## src/rtl/tug_pkg.sv

```systemverilog
// Shared types and default constants for the tug-of-war match referee.
package tug_pkg;

  typedef enum logic [1:0] {PLAY, PAUSE, OVER} match_state_t;

  localparam int WIN_SCORE_D    = 7;
  localparam int PAUSE_CYCLES_D = 4;

endpackage

```

## src/rtl/tug_match_ctrl_if.sv

```systemverilog
// Key/light inputs and score/sequencing outputs of the match referee.
interface tug_match_ctrl_if #(
  parameter int SCORE_W = 3
);

  logic               L;
  logic               R;
  logic               ledr9;
  logic               ledr1;
  logic               field_reset;
  logic               point_l;
  logic               point_r;
  logic [SCORE_W-1:0] score_l;
  logic [SCORE_W-1:0] score_r;
  logic               win_l;
  logic               win_r;

  modport master (
    input  L, R, ledr9, ledr1,
    output field_reset, point_l, point_r, score_l, score_r, win_l, win_r
  );

  modport slave (
    output L, R, ledr9, ledr1,
    input  field_reset, point_l, point_r, score_l, score_r, win_l, win_r
  );

endinterface

```

## src/rtl/pause_timer.sv

```systemverilog
// Registered down-counter for the post-point pause; done marks the terminal cycle.
module pause_timer #(
  parameter int W = 3
) (
  input  logic         clk,
  input  logic         reset,
  input  logic         load,
  input  logic [W-1:0] load_val,
  output logic         busy,
  output logic         done
);

  logic [W-1:0] cnt_q;

  always_ff @(posedge clk) begin
    if (!reset) begin
      cnt_q <= '0;
      busy  <= 1'b0;
    end else if (load) begin
      cnt_q <= load_val;
      busy  <= 1'b1;
    end else if (busy) begin
      if (cnt_q == '0) begin
        busy <= 1'b0;
      end else begin
        cnt_q <= cnt_q - W'(1);
      end
    end
  end

  assign done = busy && (cnt_q == '0);

endmodule

```

## src/rtl/tug_match_ctrl.sv

```systemverilog
// Match referee: decodes hits, keeps scores, sequences play / pause / game-over.
module tug_match_ctrl
  import tug_pkg::*;
#(
  parameter int WIN_SCORE    = WIN_SCORE_D,
  parameter int SCORE_W      = 3,
  parameter int PAUSE_CYCLES = PAUSE_CYCLES_D,
  parameter int PCNT_W       = $clog2(PAUSE_CYCLES + 1)
) (
  input logic               clk,
  input logic               reset,
  tug_match_ctrl_if.master  bus
);

  localparam logic [SCORE_W-1:0] WIN_S      = SCORE_W'(WIN_SCORE);
  localparam logic [PCNT_W-1:0]  PAUSE_LOAD = PCNT_W'(PAUSE_CYCLES - 1);

  match_state_t       state_q, state_d;
  logic [SCORE_W-1:0] score_l_q, score_l_d;
  logic [SCORE_W-1:0] score_r_q, score_r_d;
  logic               point_l_q, point_l_d;
  logic               point_r_q, point_r_d;
  logic               win_l_q, win_l_d;
  logic               win_r_q, win_r_d;
  logic               fr_q, fr_d;

  logic               hit_l, hit_r;
  logic [SCORE_W-1:0] sc_inc;
  logic               tmr_load, tmr_busy, tmr_done;

  assign hit_l  = bus.ledr9 & bus.L;
  assign hit_r  = bus.ledr1 & bus.R;
  assign sc_inc = (hit_l ? score_l_q : score_r_q) + SCORE_W'(1);

  pause_timer #(
    .W(PCNT_W)
  ) u_pause_timer (
    .clk      (clk),
    .reset    (reset),
    .load     (tmr_load),
    .load_val (PAUSE_LOAD),
    .busy     (tmr_busy),
    .done     (tmr_done)
  );

  always_comb begin
    state_d   = state_q;
    score_l_d = score_l_q;
    score_r_d = score_r_q;
    point_l_d = 1'b0;
    point_r_d = 1'b0;
    win_l_d   = win_l_q;
    win_r_d   = win_r_q;
    fr_d      = fr_q;
    tmr_load  = 1'b0;

    case (state_q)
      PLAY: begin
        fr_d = 1'b0;
        // Simultaneous hits cancel: nobody scores and play continues.
        if (hit_l ^ hit_r) begin
          fr_d = 1'b1;
          if (hit_l) begin
            score_l_d = sc_inc;
            point_l_d = 1'b1;
          end else begin
            score_r_d = sc_inc;
            point_r_d = 1'b1;
          end
          if (sc_inc == WIN_S) begin
            state_d = OVER;
            win_l_d = hit_l;
            win_r_d = hit_r;
          end else begin
            state_d  = PAUSE;
            tmr_load = 1'b1;
          end
        end
      end

      PAUSE: begin
        fr_d = 1'b1;
        // An idle timer here can only mean it was lost; fall back to play.
        if (tmr_done || !tmr_busy) begin
          state_d = PLAY;
          fr_d    = 1'b0;
        end
      end

      OVER: begin
        fr_d = 1'b1;
      end

      default: begin
        state_d = PLAY;
        fr_d    = 1'b0;
      end
    endcase
  end

  always_ff @(posedge clk) begin
    if (!reset) begin
      state_q   <= PLAY;
      score_l_q <= '0;
      score_r_q <= '0;
      point_l_q <= 1'b0;
      point_r_q <= 1'b0;
      win_l_q   <= 1'b0;
      win_r_q   <= 1'b0;
      fr_q      <= 1'b0;
    end else begin
      state_q   <= state_d;
      score_l_q <= score_l_d;
      score_r_q <= score_r_d;
      point_l_q <= point_l_d;
      point_r_q <= point_r_d;
      win_l_q   <= win_l_d;
      win_r_q   <= win_r_d;
      fr_q      <= fr_d;
    end
  end

  assign bus.field_reset = fr_q;
  assign bus.point_l     = point_l_q;
  assign bus.point_r     = point_r_q;
  assign bus.score_l     = score_l_q;
  assign bus.score_r     = score_r_q;
  assign bus.win_l       = win_l_q;
  assign bus.win_r       = win_r_q;

endmodule
```

## src/flat_wrapper.sv

```systemverilog
// flat-port wrapper written by rule: the top's interface ports become plain ports
module tug_match_ctrl_flat import tug_pkg::*;
#(
  parameter int WIN_SCORE    = WIN_SCORE_D,
  parameter int SCORE_W      = 3,
  parameter int PAUSE_CYCLES = PAUSE_CYCLES_D,
  parameter int PCNT_W       = $clog2(PAUSE_CYCLES + 1)
)
  (clk, reset, bus_L, bus_R, bus_ledr9, bus_ledr1, bus_field_reset, bus_point_l, bus_point_r, bus_score_l, bus_score_r, bus_win_l, bus_win_r);
  tug_match_ctrl_if #(.SCORE_W(SCORE_W)) bus_i ();
  input logic clk;
  input logic reset;
  input wire logic [$bits(bus_i.L)-1:0] bus_L;
  input wire logic [$bits(bus_i.R)-1:0] bus_R;
  input wire logic [$bits(bus_i.ledr9)-1:0] bus_ledr9;
  input wire logic [$bits(bus_i.ledr1)-1:0] bus_ledr1;
  output wire logic [$bits(bus_i.field_reset)-1:0] bus_field_reset;
  output wire logic [$bits(bus_i.point_l)-1:0] bus_point_l;
  output wire logic [$bits(bus_i.point_r)-1:0] bus_point_r;
  output wire logic [$bits(bus_i.score_l)-1:0] bus_score_l;
  output wire logic [$bits(bus_i.score_r)-1:0] bus_score_r;
  output wire logic [$bits(bus_i.win_l)-1:0] bus_win_l;
  output wire logic [$bits(bus_i.win_r)-1:0] bus_win_r;
  assign bus_i.L = bus_L;
  assign bus_i.R = bus_R;
  assign bus_i.ledr9 = bus_ledr9;
  assign bus_i.ledr1 = bus_ledr1;
  assign bus_field_reset = bus_i.field_reset;
  assign bus_point_l = bus_i.point_l;
  assign bus_point_r = bus_i.point_r;
  assign bus_score_l = bus_i.score_l;
  assign bus_score_r = bus_i.score_r;
  assign bus_win_l = bus_i.win_l;
  assign bus_win_r = bus_i.win_r;
  tug_match_ctrl #(.WIN_SCORE(WIN_SCORE), .SCORE_W(SCORE_W), .PAUSE_CYCLES(PAUSE_CYCLES), .PCNT_W(PCNT_W)) u_core (.clk(clk), .reset(reset), .bus(bus_i));
endmodule
```

## config.mk

```make
export PLATFORM = ihp-sg13g2
export DESIGN_NAME = tug_match_ctrl_flat
export DESIGN_NICKNAME = d
export VERILOG_FILES = /design/src/rtl/tug_pkg.sv /design/src/rtl/tug_match_ctrl_if.sv /design/src/rtl/pause_timer.sv /design/src/rtl/tug_match_ctrl.sv /design/src/flat_wrapper.sv
export SDC_FILE = /design/constraint.sdc
export NUM_CORES = 1
export LEC_CHECK = 0
export BUFFER_PORTS_ARGS = -buffer_cell sg13g2_buf_1
export CAP_MARGIN = 30
export CORE_AREA = 18 18 81 84
export DETAILED_ROUTE_END_ITERATION = 10
export DIE_AREA = 0 0 99 102
export SYNTH_ARGS = -nofsm -noshare
export SYNTH_HDL_FRONTEND = slang
export SYNTH_SLANG_ARGS = --single-unit
```

## constraint.sdc

```tcl
create_clock -name clk -period 2.2 [get_ports clk]
set_input_delay 0.55 -clock clk [delete_from_list [all_inputs] [get_ports clk]]
set_output_delay 0.55 -clock clk [all_outputs]
set_load 0.02 [all_outputs]
```

-- Yosys cells after proc, flatten, opt, wreduce, memory -nomap -nowiden
Cells that the tools add are included.
- flip-flop bits (word level): 17
- bits in latches: 0
- bits in writable memories: 0
- ROM bits: 0
- input bits: 6
- logic and storage cells: 59
- memories: 0
- add/sub/neg operators: 2
- multipliers: 0
- div/mod/pow operators: 0
- $lt $le $gt $ge: 0
- eq/ne operators: 6
- shift operators: 0
- multiplexer cells: 19
- bitwise logic cells: 7
- reductions and logical operators: 14
- operators by type and width (cell ; count):
    $reduce_and 3->1 ; 5
    $mux 2 ; 6
    $mux 1 ; 10
    $ne 2x1->1 const B ; 3
    $pmux 2 s3 ; 1
    $not 1->1 ; 4
    $reduce_and 2->1 ; 2
    $add 3x1->3 const B ; 1
    $eq 3x3->1 const B ; 1
    $logic_not 3->1 ; 1
    $mux 3 ; 1
    $pmux 1 s3 ; 1
    $sub 3x1->3 const B ; 1
    $and 1x1->1 ; 2
    $eq 2x1->1 const B ; 1
    $eq 2x2->1 const B ; 1
    $logic_not 2->1 ; 1
    $reduce_bool 2->1 ; 1
    $reduce_or 2->1 ; 1
    $logic_and 1x1->1 ; 1
    $logic_not 1->1 ; 1
    $logic_or 1x1->1 ; 1
    $xor 1x1->1 ; 1

-- Longest topological paths before layout
Gate-level depths: netlist of run 1.
- depth in word-level cells: 9
- gate-level depth with buffers: 5
- gate-level depth less buffers: 4

-- By module
From an unflattened synthesis of run 1, not the netlist that was laid out.
- cells, all modules: 99
- area total of the unflattened synthesis: 1596.6 sq um
- modules (own cells, without submodules) (module ; times used ; cells each ; area each (sq um) ; seq. area each (sq um)):
    tug_match_ctrl ; 1 ; 73 ; 1202.9 ; 636.9
    pause_timer ; 1 ; 26 ; 393.7 ; 196.0

-- Worst setup path after synthesis of run 1
No wires, ideal clock.
- kind: input -> register
- start point: input port bus_L
- end point: register u_core.u_pause_timer.cnt_q[2]
- setup time: 0.119 ns
- arrival time: 1.118 ns
- slack: 0.964 ns
- stages: 5
- path through: and2_2 buf_8 xnor2_1 nand3_1 and4_1
- longest elaborated chain between the ends: 8
- ends and longest elaborated chain (item ; line ; text):
    from (decl) ; flat_wrapper.sv:13 ; input wire logic [$bits(bus_i.L)-1:0] bus_L;
    $and 1x1->1 (*) ; tug_match_ctrl.sv:31 ; assign hit_l = bus.ledr9 & bus.L;
    $mux 3 ; tug_match_ctrl.sv:33 ; assign sc_inc = (hit_l ? score_l_q : score_r_q) + SCORE_W'(1);
    $add 3x1->3 ; tug_match_ctrl.sv:33 ;
    $eq 3x3->1 ; tug_match_ctrl.sv:70 ; if (sc_inc == WIN_S) begin
    $mux 1 ; tug_match_ctrl.sv:70 ;
    $mux 1 (*) ; tug_match_ctrl.sv:61 ; if (hit_l ^ hit_r) begin
    $mux 1 (*) ; tug_match_ctrl.sv:57 ; case (state_q)
    $reduce_or 2->1 (no source line) (*) ; - ;
    to (signal assigned) ; pause_timer.sv:20 ; cnt_q <= load_val;
    to (signal assigned) ; pause_timer.sv:26 ; cnt_q <= cnt_q - W'(1);
    to (decl) ; pause_timer.sv:13 ; logic [W-1:0] cnt_q;
Every way passes the cells marked *; elsewhere a longest branch is shown, timed or not.
A chain may end at the register's enable or synchronous reset.

-- Final worst setup path of run 1
- start point: input port bus_ledr1
- end point: register u_core.u_pause_timer.cnt_q[2]
- longest elaborated chain between the ends: 5
- ends and longest elaborated chain (item ; line ; text):
    from (decl) ; flat_wrapper.sv:16 ; input wire logic [$bits(bus_i.ledr1)-1:0] bus_ledr1;
    $and 1x1->1 ; tug_match_ctrl.sv:32 ; assign hit_r = bus.ledr1 & bus.R;
    $xor 1x1->1 ; tug_match_ctrl.sv:61 ;
    $mux 1 ; tug_match_ctrl.sv:61 ;
    $mux 1 ; tug_match_ctrl.sv:57 ;
    $reduce_or 2->1 (no source line) ; - ;
Every way passes these cells.

==> impl_metrics.py, run 1 <==
metrics = {
    "run_status": {
        "status": "completed",
    },
    "routing": {
        "drt-initial-drc-count": 57,
        "postRouteAntennaNets": 0,
        "wl_metal3_um": 954,
        "wl_per_cell_um": 19.1,
        "routed-wl-metal4_um": 55,
        "drt_wl_total_um": 2420,
        "via_per_inst": 5.35,
        "highest_layer": "Metal4",
        "route.detailed.drc": 0,
        "route.vias.total": 679,
        "wl_metal2_um": 1410,
        "drt_pass1_iterations": 4,
    },
    "layout": {
        "final_common_cell": "buf_1",
        "area_growth_pct": 18.1,
        "utilization_pct": 45.1,
        "drive_gt1_share_pct": 5.51,
        "final_cell_mix": "buf_1, dfrbpq_1, tiehi",
        "postLayoutCellArea_um2": 1810,
        "finalNonFillerCells": 127,
        "diodes": 0,
        "nets": 132,
    },
    "pwr": {
        "p_comb_share_pct": 7.8,
        "power.share.sequential_pct": 72.9,
        "power_mw": 0.605,
        "p_leak_nw": 142,
        "intPower_mw": 0.502,
        "power_switching_mw": 0.103,
        "clkPwrFrac_pct": 19.2,
        "swShare_pct": 17.1,
        "cellPowerDensity_nw_per_um2": 335,
        "vdd_drop_max_v": 0.00148,
    },
    "global_route": {
        "grt_pass1_vias": 682,
        "grt_use_total_pct": 3.90,
        "antenna_found_initial": 0,
        "grt_max_degree": 9,
        "grt_pass1_wl_um": 4210,
        "gr-total-overflow": 0,
    },
    "synth": {
        "post-synth-top-area-cell": "dfrbpq_1",
        "synth.distinct_cells": 24,
        "synth_top_area_share_pct": 54.4,
        "syn-instance-count": 87,
        "ys_top_cells_by_area": "dfrbpq_1, xnor2_1, a21oi_1, o21ai_1, nand3b_1",
        "seq_area_frac_synth_pct": 54.4,
        "synth.cell_area_um2": 1530,
        "ys_warn_count": 1,
        "avgSynthCellArea_um2": 17.6,
        "ys_ff_latch": 17,
    },
    "clocking": {
        "clock-sinks": 17,
        "htree_levels": 2,
        "clkSlewWorstSetupHoldPaths_ps": 50,
        "cts_hold_buf": 0,
        "postCtsSetupRepairBufs": 0,
        "post_cts_resized": 0,
        "ctsLongestPathBuffers": 2,
        "tritoncts": "done",
        "cts_buffers": 5,
        "insertion_delay_ps": 180,
        "cts_root_buffer": "buf_2",
    },
    "sta": {
        "period_minus_slack_ps": 1190,
        "setup_ws_ps": 1010,
        "drv_fanout": 0,
        "final_max_slew_viol_count": 0,
        "skew_ps": 5.82,
        "relSlewSlack_pct": 88.2,
        "rsz0062_at_grt": "no",
        "finalHoldViolCount": 0,
        "period_share_pct": 54.1,
        "setup_viol": 0,
        "fin_hold_ws_ps": 298,
        "max_freq_mhz": 840,
        "finalSetupTns_ps": 0,
        "worst_pin_slew_ps": 296,
    },
    "floorplanning": {
        "rows": 17,
        "num_tap_cells": 0,
        "io_pins": 17,
        "start_util_pct": 38.2,
        "die_h_um": 102,
        "die-width_um": 99,
        "core_area_um2": 4010,
        "die-area_um2": 10100,
    },
    "setup_path": {
        "critPathMaxFanout": 5,
        "cp.required_ps": 2270,
        "start_kind": "input pin",
        "crit_arrival_ps": 1260,
        "crit_path_end_kind": "register",
        "critPathKind": "in -> reg",
    },
    "placed_design": {
        "port_buffers": 16,
        "gp_congestion": 0.515,
        "dpl_cell_area_um2": 1750,
        "placed_cells": 119,
        "pre_cts_ws_ps": 814,
        "dp_hpwl_um": 1950,
    },
    "worst_hold_path": {
        "hp-class": "reg -> reg",
    },
    "job": {
        "cap_violations": 0,
    },
}
routing by layer:
layer	up-vias	GRT usage, %
Metal5	-	0
Metal4	0	0
Metal3	10	5.20
Metal2	296	11.0
Metal1	373	-
area by class of cell:
cell class / count / area [um2]
multi-input combinational: 61 / 628
clock inverter: 3 / 16.3
sequential: 17 / 833
tie: 17 / 123
clock buffer: 5 / 45.4
fill: 250 / 2200
timing repair buffer: 18 / 131
inverter: 6 / 32.7
cells by family after synthesis:
| logic type | share of synthesized area (%) |
|---|---|
| AND/OR/NAND/NOR | 24.1 |
| flip-flops | 54.4 |
| AO/OA/AOI/OAI | 8.89 |
| buffers and inverters | 4.15 |
| XOR/XNOR | 5.69 |
| multiplexers | 2.37 |
| other | 0.474 |
flip-flops by register name (all words and copies together), names as in the netlist:
register,cells
u_core.state_q,2
u_core.u_pause_timer.cnt_q,3
u_core.u_pause_timer.busy,1
u_core.bus.win_r,1
u_core.bus.field_reset,1
u_core.bus.win_l,1
u_core.bus.score_l,3
u_core.bus.point_l,1
u_core.bus.score_r,3
u_core.bus.point_r,1
power by group through the flow:
stage / Clock [mW] / Combinational [mW] / Sequential, mW
6_report: 0.116 / 0.0475 / 0.441
5_1_grt: 0.132 / 0.0544 / 0.442
4_1_cts: 0.120 / 0.0474 / 0.441
3_5_place_dp: 0 / 0.0472 / 0.448
3_3_place_gp: 0 / 0.0460 / 0.447
2_1_floorplan: 0 / 0.0318 / 0.450
worst paths after layout:
kind | to | slack [ps] | startpoint | depth (start not counted)
max | u_core.u_pause_timer.cnt_q[2] | 1010 | bus_ledr1 | 5
min | u_core.bus.win_r | 300 | u_core.bus.win_r | 2
max reg2reg | u_core.bus.score_r[2] | 1200 | u_core.state_q[1] | 4
min reg2reg | u_core.bus.win_r | 300 | u_core.bus.win_r | 2
cells in the mapped netlist:
| master | instances |
|---|---|
| dfrbpq_1 | 17 |
| a21oi_1 | 9 |
| inv_1 | 6 |
| nand2_1 | 6 |
| o21ai_1 | 6 |
| xnor2_1 | 6 |
| nor2_1 | 5 |
| nand3b_1 | 4 |
| and2_1 | 3 |
| nand3_1 | 3 |
| nor4_1 | 3 |
| or3_1 | 3 |
| mux2_1 | 2 |
| nand2b_1 | 2 |
| nand4_1 | 2 |
| nor3_1 | 2 |
| and2_2 | 1 |
| and4_1 | 1 |
| buf_1 | 1 |
| buf_8 | 1 |
| nor2_2 | 1 |
| nor2b_1 | 1 |
| or2_1 | 1 |
| tiehi | 1 |
critical path, cell delays in order:
cell	delay, ps
buf_1	60
nand2_1	130
xnor2_1	170
nand3_1	210
and4_1	150
(Power assumes the default switching activity.)
==> inputs of run 2 (changes only) <==
--- a/config.mk
+++ b/config.mk
@@ -5,6 +5,7 @@
 export SDC_FILE = /design/constraint.sdc
 export NUM_CORES = 1
 export LEC_CHECK = 0
+export ABC_AREA = 1
 export BUFFER_PORTS_ARGS = -buffer_cell sg13g2_buf_1
 export CAP_MARGIN = 30
 export CORE_AREA = 18 18 81 84
==> constraint.sdc (replaced) <==
create_clock -name clk -period 1.1 [get_ports clk]
set_input_delay 0.275 -clock clk [delete_from_list [all_inputs] [get_ports clk]]
set_output_delay 0.275 -clock clk [all_outputs]
set_load 0.02 [all_outputs]
==> run 2 against run 1 <==
Non-clock buffer count increased by 4; clock skew increased by 4.6 ps; worst hold slack got worse by 6.0 ps; synthesized cell count increased by 18%; wire length increased by 14%; worst setup slack got worse by 870 ps; highest routed layer unchanged; largest power group unchanged; first-iteration DRC count decreased by 14%; global-route usage increased by 0.33 points; combinational power increased to 3.0 times the previous value; area after synthesis increased by 0.71%.
==> impl_metrics.py, run 2 <==
metrics = {
    "synth": {
        "synth_common_cells": "nand2_1, dfrbpq_1, a21oi_1",
        "synth_top_area_share_pct": 54.0,
        "ys_warn_count": 1,
        "seq_area_frac_synth_pct": 54.0,
        "ys_ff_latch": 17,
        "yosysMostFrequentCell": "nand2_1",
        "ys_top_cells_by_area": "dfrbpq_1, nand2_1, a21oi_1, nand3_1, o21ai_1",
        "post-synth-top-area-cell": "dfrbpq_1",
        "avgSynthCellArea_um2": 15.0,
        "synth.cell_area_um2": 1540,
        "syn-instance-count": 103,
        "synth.distinct_cells": 14,
        "dominantRegCellSynth": "dfrbpq_1",
    },
    "layout": {
        "final_cell_mix": "nand2_1, buf_1, dfrbpq_1, tiehi",
        "drive_gt1_share_pct": 7.43,
        "diodes": 0,
        "area_growth_pct": 21.4,
        "final_common_cell": "nand2_1",
        "nets": 153,
    },
    "routing": {
        "drt-initial-drc-count": 49,
        "route.vias.total": 761,
        "wl_per_cell_um": 18.6,
        "drt_wl_total_um": 2750,
        "via_per_inst": 5.14,
        "drt_pass1_iterations": 4,
        "postRouteAntennaNets": 0,
        "route.detailed.drc": 0,
    },
    "sta": {
        "final_max_slew_viol_count": 0,
        "rsz0062_at_grt": "no",
        "period_share_pct": 87.5,
        "max_freq_mhz": 1040,
        "period_minus_slack_ps": 963,
        "drv_fanout": 0,
        "finalSetupTns_ps": 0,
        "setup_viol": 0,
        "worst_pin_slew_ps": 179,
        "finalHoldViolCount": 0,
        "skew_ps": 10.5,
        "relSlewSlack_pct": 92.9,
        "setup_ws_ps": 137,
    },
    "clocking": {
        "ctsLongestPathBuffers": 2,
        "postCtsSetupRepairBufs": 0,
        "tritoncts": "done",
        "clkSlewWorstSetupHoldPaths_ps": 60,
        "htree_levels": 2,
        "cts_root_buffer": "buf_2",
        "insertion_delay_ps": 190,
        "cts_buffers": 5,
        "clock-sinks": 17,
        "post_cts_resized": 0,
        "cts_hold_buf": 0,
    },
    "worst_hold_path": {
        "hp-class": "reg -> reg",
    },
    "floorplanning": {
        "io_pins": 17,
        "rows": 17,
        "die-width_um": 99,
        "start_util_pct": 38.5,
        "core_area_um2": 4010,
        "die_h_um": 102,
        "num_tap_cells": 0,
        "die-area_um2": 10100,
    },
    "global_route": {
        "grt_use_total_pct": 4.23,
        "grt_pass1_vias": 749,
        "grt_max_degree": 8,
        "gr-total-overflow": 0,
        "grt_pass1_wl_um": 4560,
        "antenna_found_initial": 0,
    },
    "setup_path": {
        "critPathMaxFanout": 5,
        "critPathMostFrequentCell": "nand2_2",
        "critPathMaxStageDelay_ps": 230,
        "critPathKind": "reg -> reg",
        "slowest_stage": "dfrbpq_1",
        "path_cells": "nor2_2 > nand3_1 > nand2_2 > nand2_2 > nand2b_1 > nand2_1",
        "start_kind": "register",
        "cp.required_ps": 1180,
        "crit_path_end_kind": "register",
        "crit_arrival_ps": 1040,
    },
    "pwr": {
        "cellPowerDensity_nw_per_um2": 688,
        "swShare_pct": 20.2,
        "vdd_drop_max_v": 0.00317,
        "p_leak_nw": 138,
        "clkPwrFrac_pct": 19.4,
        "power.share.sequential_pct": 69.7,
        "p_comb_share_pct": 10.9,
        "intPower_mw": 1.03,
        "power_switching_mw": 0.260,
    },
    "placed_design": {
        "port_buffers": 16,
        "dp_hpwl_um": 2220,
        "gp_congestion": 0.473,
        "pre_cts_ws_ps": -24.1,
    },
    "run_status": {
        "status": "completed",
    },
    "job": {
        "cap_violations": 0,
    },
}
run 2: worst max-delay path: cells and delay by family, from the launching register on:
family | cells | cell delay, ps
flip-flops | 1 | 230
AND/OR/NAND/NOR | 6 | 610
run 2: final timing paths:
kind                                               startpoint                            end  slack [ps]  depth (start not counted)
worst min register to register  u_core.u_pause_timer.cnt_q[2]  u_core.u_pause_timer.cnt_q[2]         290                          2
worst max register to register              u_core.state_q[0]               u_core.bus.win_l         140                          6
worst max-delay path                        u_core.state_q[0]               u_core.bus.win_l         140                          6
worst min-delay path            u_core.u_pause_timer.cnt_q[2]  u_core.u_pause_timer.cnt_q[2]         290                          2
run 2: through the flow:
stage          cells  util (%)  area [um2]  hold WS (ps)  total power [mW]
6_report         148      46.7        1870           292              1.29
2_1_floorplan    119         -        1660           258              1.01
3_5_place_dp     140      45.2        1810           280              1.05
4_1_cts          148      46.7        1870           292              1.30
3_3_place_gp     140      45.2        1810           270              1.05
5_1_grt          148      46.7        1870           288              1.35
run 2: kinds of logic after synthesis:
| group | after synthesis | synth area share [%] |
|---|---|---|
| AO/OA/AOI/OAI | 21 | 12.4 |
| buffers and inverters | 13 | 4.82 |
| AND/OR/NAND/NOR | 48 | 25.5 |
| XOR/XNOR | 3 | 2.82 |
| flip-flops | 17 | 54.0 |
| other | 1 | 0.471 |
run 2: power groups by stage:
| stage | logic (mW) | clock network (mW) | registers [mW] |
|---|---|---|---|
| 2_1_floorplan | 0.0866 | 0 | 0.920 |
| 6_report | 0.141 | 0.250 | 0.898 |
| 5_1_grt | 0.161 | 0.284 | 0.900 |
| 3_3_place_gp | 0.137 | 0 | 0.911 |
| 4_1_cts | 0.142 | 0.258 | 0.898 |
| 3_5_place_dp | 0.141 | 0 | 0.913 |
run 2: cell type report:
class,instances,area (um2)
sequential,17,833
tie,17,123
multi-input combinational,72,628
fill,254,2140
timing repair buffer,22,160
clock buffer,5,45.4
inverter,12,67.1
clock inverter,3,16.3
run 2: routing by layer:
metal | wire, um | track usage [%] | vias to the layer above
Metal5 | 0 | 0 | -
Metal4 | 119 | 0.423 | 0
Metal3 | 1040 | 5.76 | 21
Metal2 | 1590 | 11.4 | 324
Metal1 | - | - | 416
==> inputs of run 3 (changes only) <==
--- a/config.mk
+++ b/config.mk
@@ -8,9 +8,11 @@
 export ABC_AREA = 1
 export BUFFER_PORTS_ARGS = -buffer_cell sg13g2_buf_1
 export CAP_MARGIN = 30
-export CORE_AREA = 18 18 81 84
+export CORE_AREA = 22 22 85 88
 export DETAILED_ROUTE_END_ITERATION = 10
-export DIE_AREA = 0 0 99 102
+export DIE_AREA = 0 0 107 110
+export REMOVE_ABC_BUFFERS = 1
+export SETUP_SLACK_MARGIN = 0.15
 export SYNTH_ARGS = -nofsm -noshare
 export SYNTH_HDL_FRONTEND = slang
 export SYNTH_SLANG_ARGS = --single-unit
==> run 3 against run 2 <==
Wire length decreased by 1.2%; via count increased by 0.26%; global-route usage decreased by 0.63 points; worst setup slack improved by 33 ps; clock power decreased by 6%; cell count increased by 4.7%; largest power group unchanged; core utilization increased by 1.4 points; critical path type is now in -> reg; combinational power increased by 9%; register-to-register slack improved by 40 ps; first-iteration DRC count increased by 49%; final area increased by 3.8%.
==> impl_metrics.py, run 3 (synthesis gave the netlist of run 2 again) <==
metrics = {
    "layout": {
        "nets": 160,
        "final_cell_mix": "buf_1, nand2_1, tiehi",
        "diodes": 0,
        "final_common_cell": "buf_1",
        "drive_gt1_share_pct": 11.0,
        "area_growth_pct": 26.0,
    },
    "routing": {
        "postRouteAntennaNets": 0,
        "route.detailed.drc": 0,
        "route.vias.total": 763,
        "wl_metal2_um": 1540,
        "wl_per_cell_um": 17.5,
        "via_per_inst": 4.92,
        "drt_wl_total_um": 2720,
        "routed-wl-metal4_um": 85,
        "drt-initial-drc-count": 73,
        "wl_metal3_um": 1100,
        "drt_pass1_iterations": 4,
    },
    "floorplanning": {
        "core_area_um2": 4040,
        "die_h_um": 110,
        "rows": 17,
        "die-width_um": 107,
        "io_pins": 17,
        "num_tap_cells": 0,
        "die-area_um2": 11800,
        "start_util_pct": 38.2,
    },
    "clocking": {
        "ctsLongestPathBuffers": 2,
        "cts_root_buffer": "buf_2",
        "clock-sinks": 17,
        "tritoncts": "done",
        "cts_buffers": 5,
        "cts_hold_buf": 0,
        "clkSlewWorstSetupHoldPaths_ps": 50,
        "insertion_delay_ps": 190,
        "htree_levels": 2,
    },
    "sta": {
        "rsz0062_at_grt": "no",
        "final_max_slew_viol_count": 0,
        "skew_ps": 3.43,
        "relSlewSlack_pct": 93.5,
        "worst_pin_slew_ps": 162,
        "drv_fanout": 0,
        "max_freq_mhz": 1080,
        "fin_hold_ws_ps": 286,
        "finalHoldViolCount": 0,
        "period_minus_slack_ps": 929,
        "period_share_pct": 84.5,
        "setup_ws_ps": 171,
        "setup_viol": 0,
    },
    "setup_path": {
        "path_cells": "buf_1 > nand2_2 > inv_2 > nand3_1 > buf_1 > nand2_2 > nand2_2 > nand2b_1 > nand2_1",
        "critPathKind": "in -> reg",
        "start_kind": "input pin",
        "critPathMaxFanout": 6,
        "crit_arrival_ps": 1010,
        "slowest_stage": "nand3_1",
        "critPathMostFrequentCell": "nand2_2",
        "crit_path_end_kind": "register",
        "critPathMaxStageDelay_ps": 140,
        "cp.required_ps": 1180,
        "critPathBufInv": 3,
        "crit_family": "simple AND/OR/NAND/NOR gates",
    },
    "global_route": {
        "grt_max_degree": 8,
        "grt_use_total_pct": 3.60,
        "antenna_found_initial": 0,
        "gr-total-overflow": 0,
        "grt_pass1_vias": 754,
        "grt_pass1_wl_um": 4380,
    },
    "pwr": {
        "vdd_drop_max_v": 0.00783,
        "p_leak_nw": 133,
        "cellPowerDensity_nw_per_um2": 664,
    },
    "job": {
        "cap_violations": 0,
    },
    "placed_design": {
        "port_buffers": 16,
        "gp_congestion": 0.485,
        "dp_hpwl_um": 2060,
        "pre_cts_ws_ps": -8.76,
    },
    "worst_hold_path": {
        "hp-class": "reg -> reg",
    },
    "run_status": {
        "status": "completed",
    },
}
==> run 3: worst reg2reg max path, delay by kind of cell (launching register included) <==
kind	cells	stage delay [ps]
flops	1	200
simple gates	6	490
buf+inv	1	120
==> run 3: final timing paths <==
check / start / endpoint / slack (ps) / depth (start not counted)
max: bus_L / u_core.bus.win_l / 170 / 9
min: u_core.u_pause_timer.cnt_q[2] / u_core.u_pause_timer.cnt_q[2] / 290 / 2
max reg2reg: u_core.state_q[1] / u_core.bus.win_l / 180 / 7
min reg2reg: u_core.u_pause_timer.cnt_q[2] / u_core.u_pause_timer.cnt_q[2] / 290 / 2
==> run 3: repair_timing <==
item,CTS,global route
setup buffers,0,8
endpoints found under the setup margin,0,12
resized for setup,0,5
==> run 3: cell type report <==
class	count	area, um2
Inverter	12	70.8
Multi-Input combinational cell	72	635
Timing Repair Buffer	29	218
Fill cell	264	2100
Tie cell	17	123
Clock inverter	3	16.3
Sequential cell	17	835
Clock buffer	5	45.4
==> run 3: power by group <==
part | total, mW | internal (mW) | switching, mW
Combinational | 0.154 | 0.0563 | 0.0976
Sequential | 0.900 | 0.883 | 0.0167
Clock | 0.236 | 0.0982 | 0.138
==> run 3: per-layer routing <==
metal	vias up	share of wire, %	global-route usage, %
Metal5	-	0	0
Metal1	430	-	-
Metal4	0	3.1	0
Metal2	314	56	9.80
Metal3	19	40	5.13
==> run 3: per-stage QoR <==
stage / total power, mW / cells / area (um2) / util, % / setup TNS (ps)
after floorplan: 1.00 / 118 / 1650 / - / 0
after global placement: 1.05 / 139 / 1800 / 44.6 / -2.10
after detailed placement: 1.05 / 139 / 1800 / 44.6 / -10.7
after CTS: 1.29 / 147 / 1870 / 46.2 / 0
after global routing: 1.35 / 155 / 1940 / 48.1 / 0
final: 1.29 / 155 / 1940 / 48.1 / 0
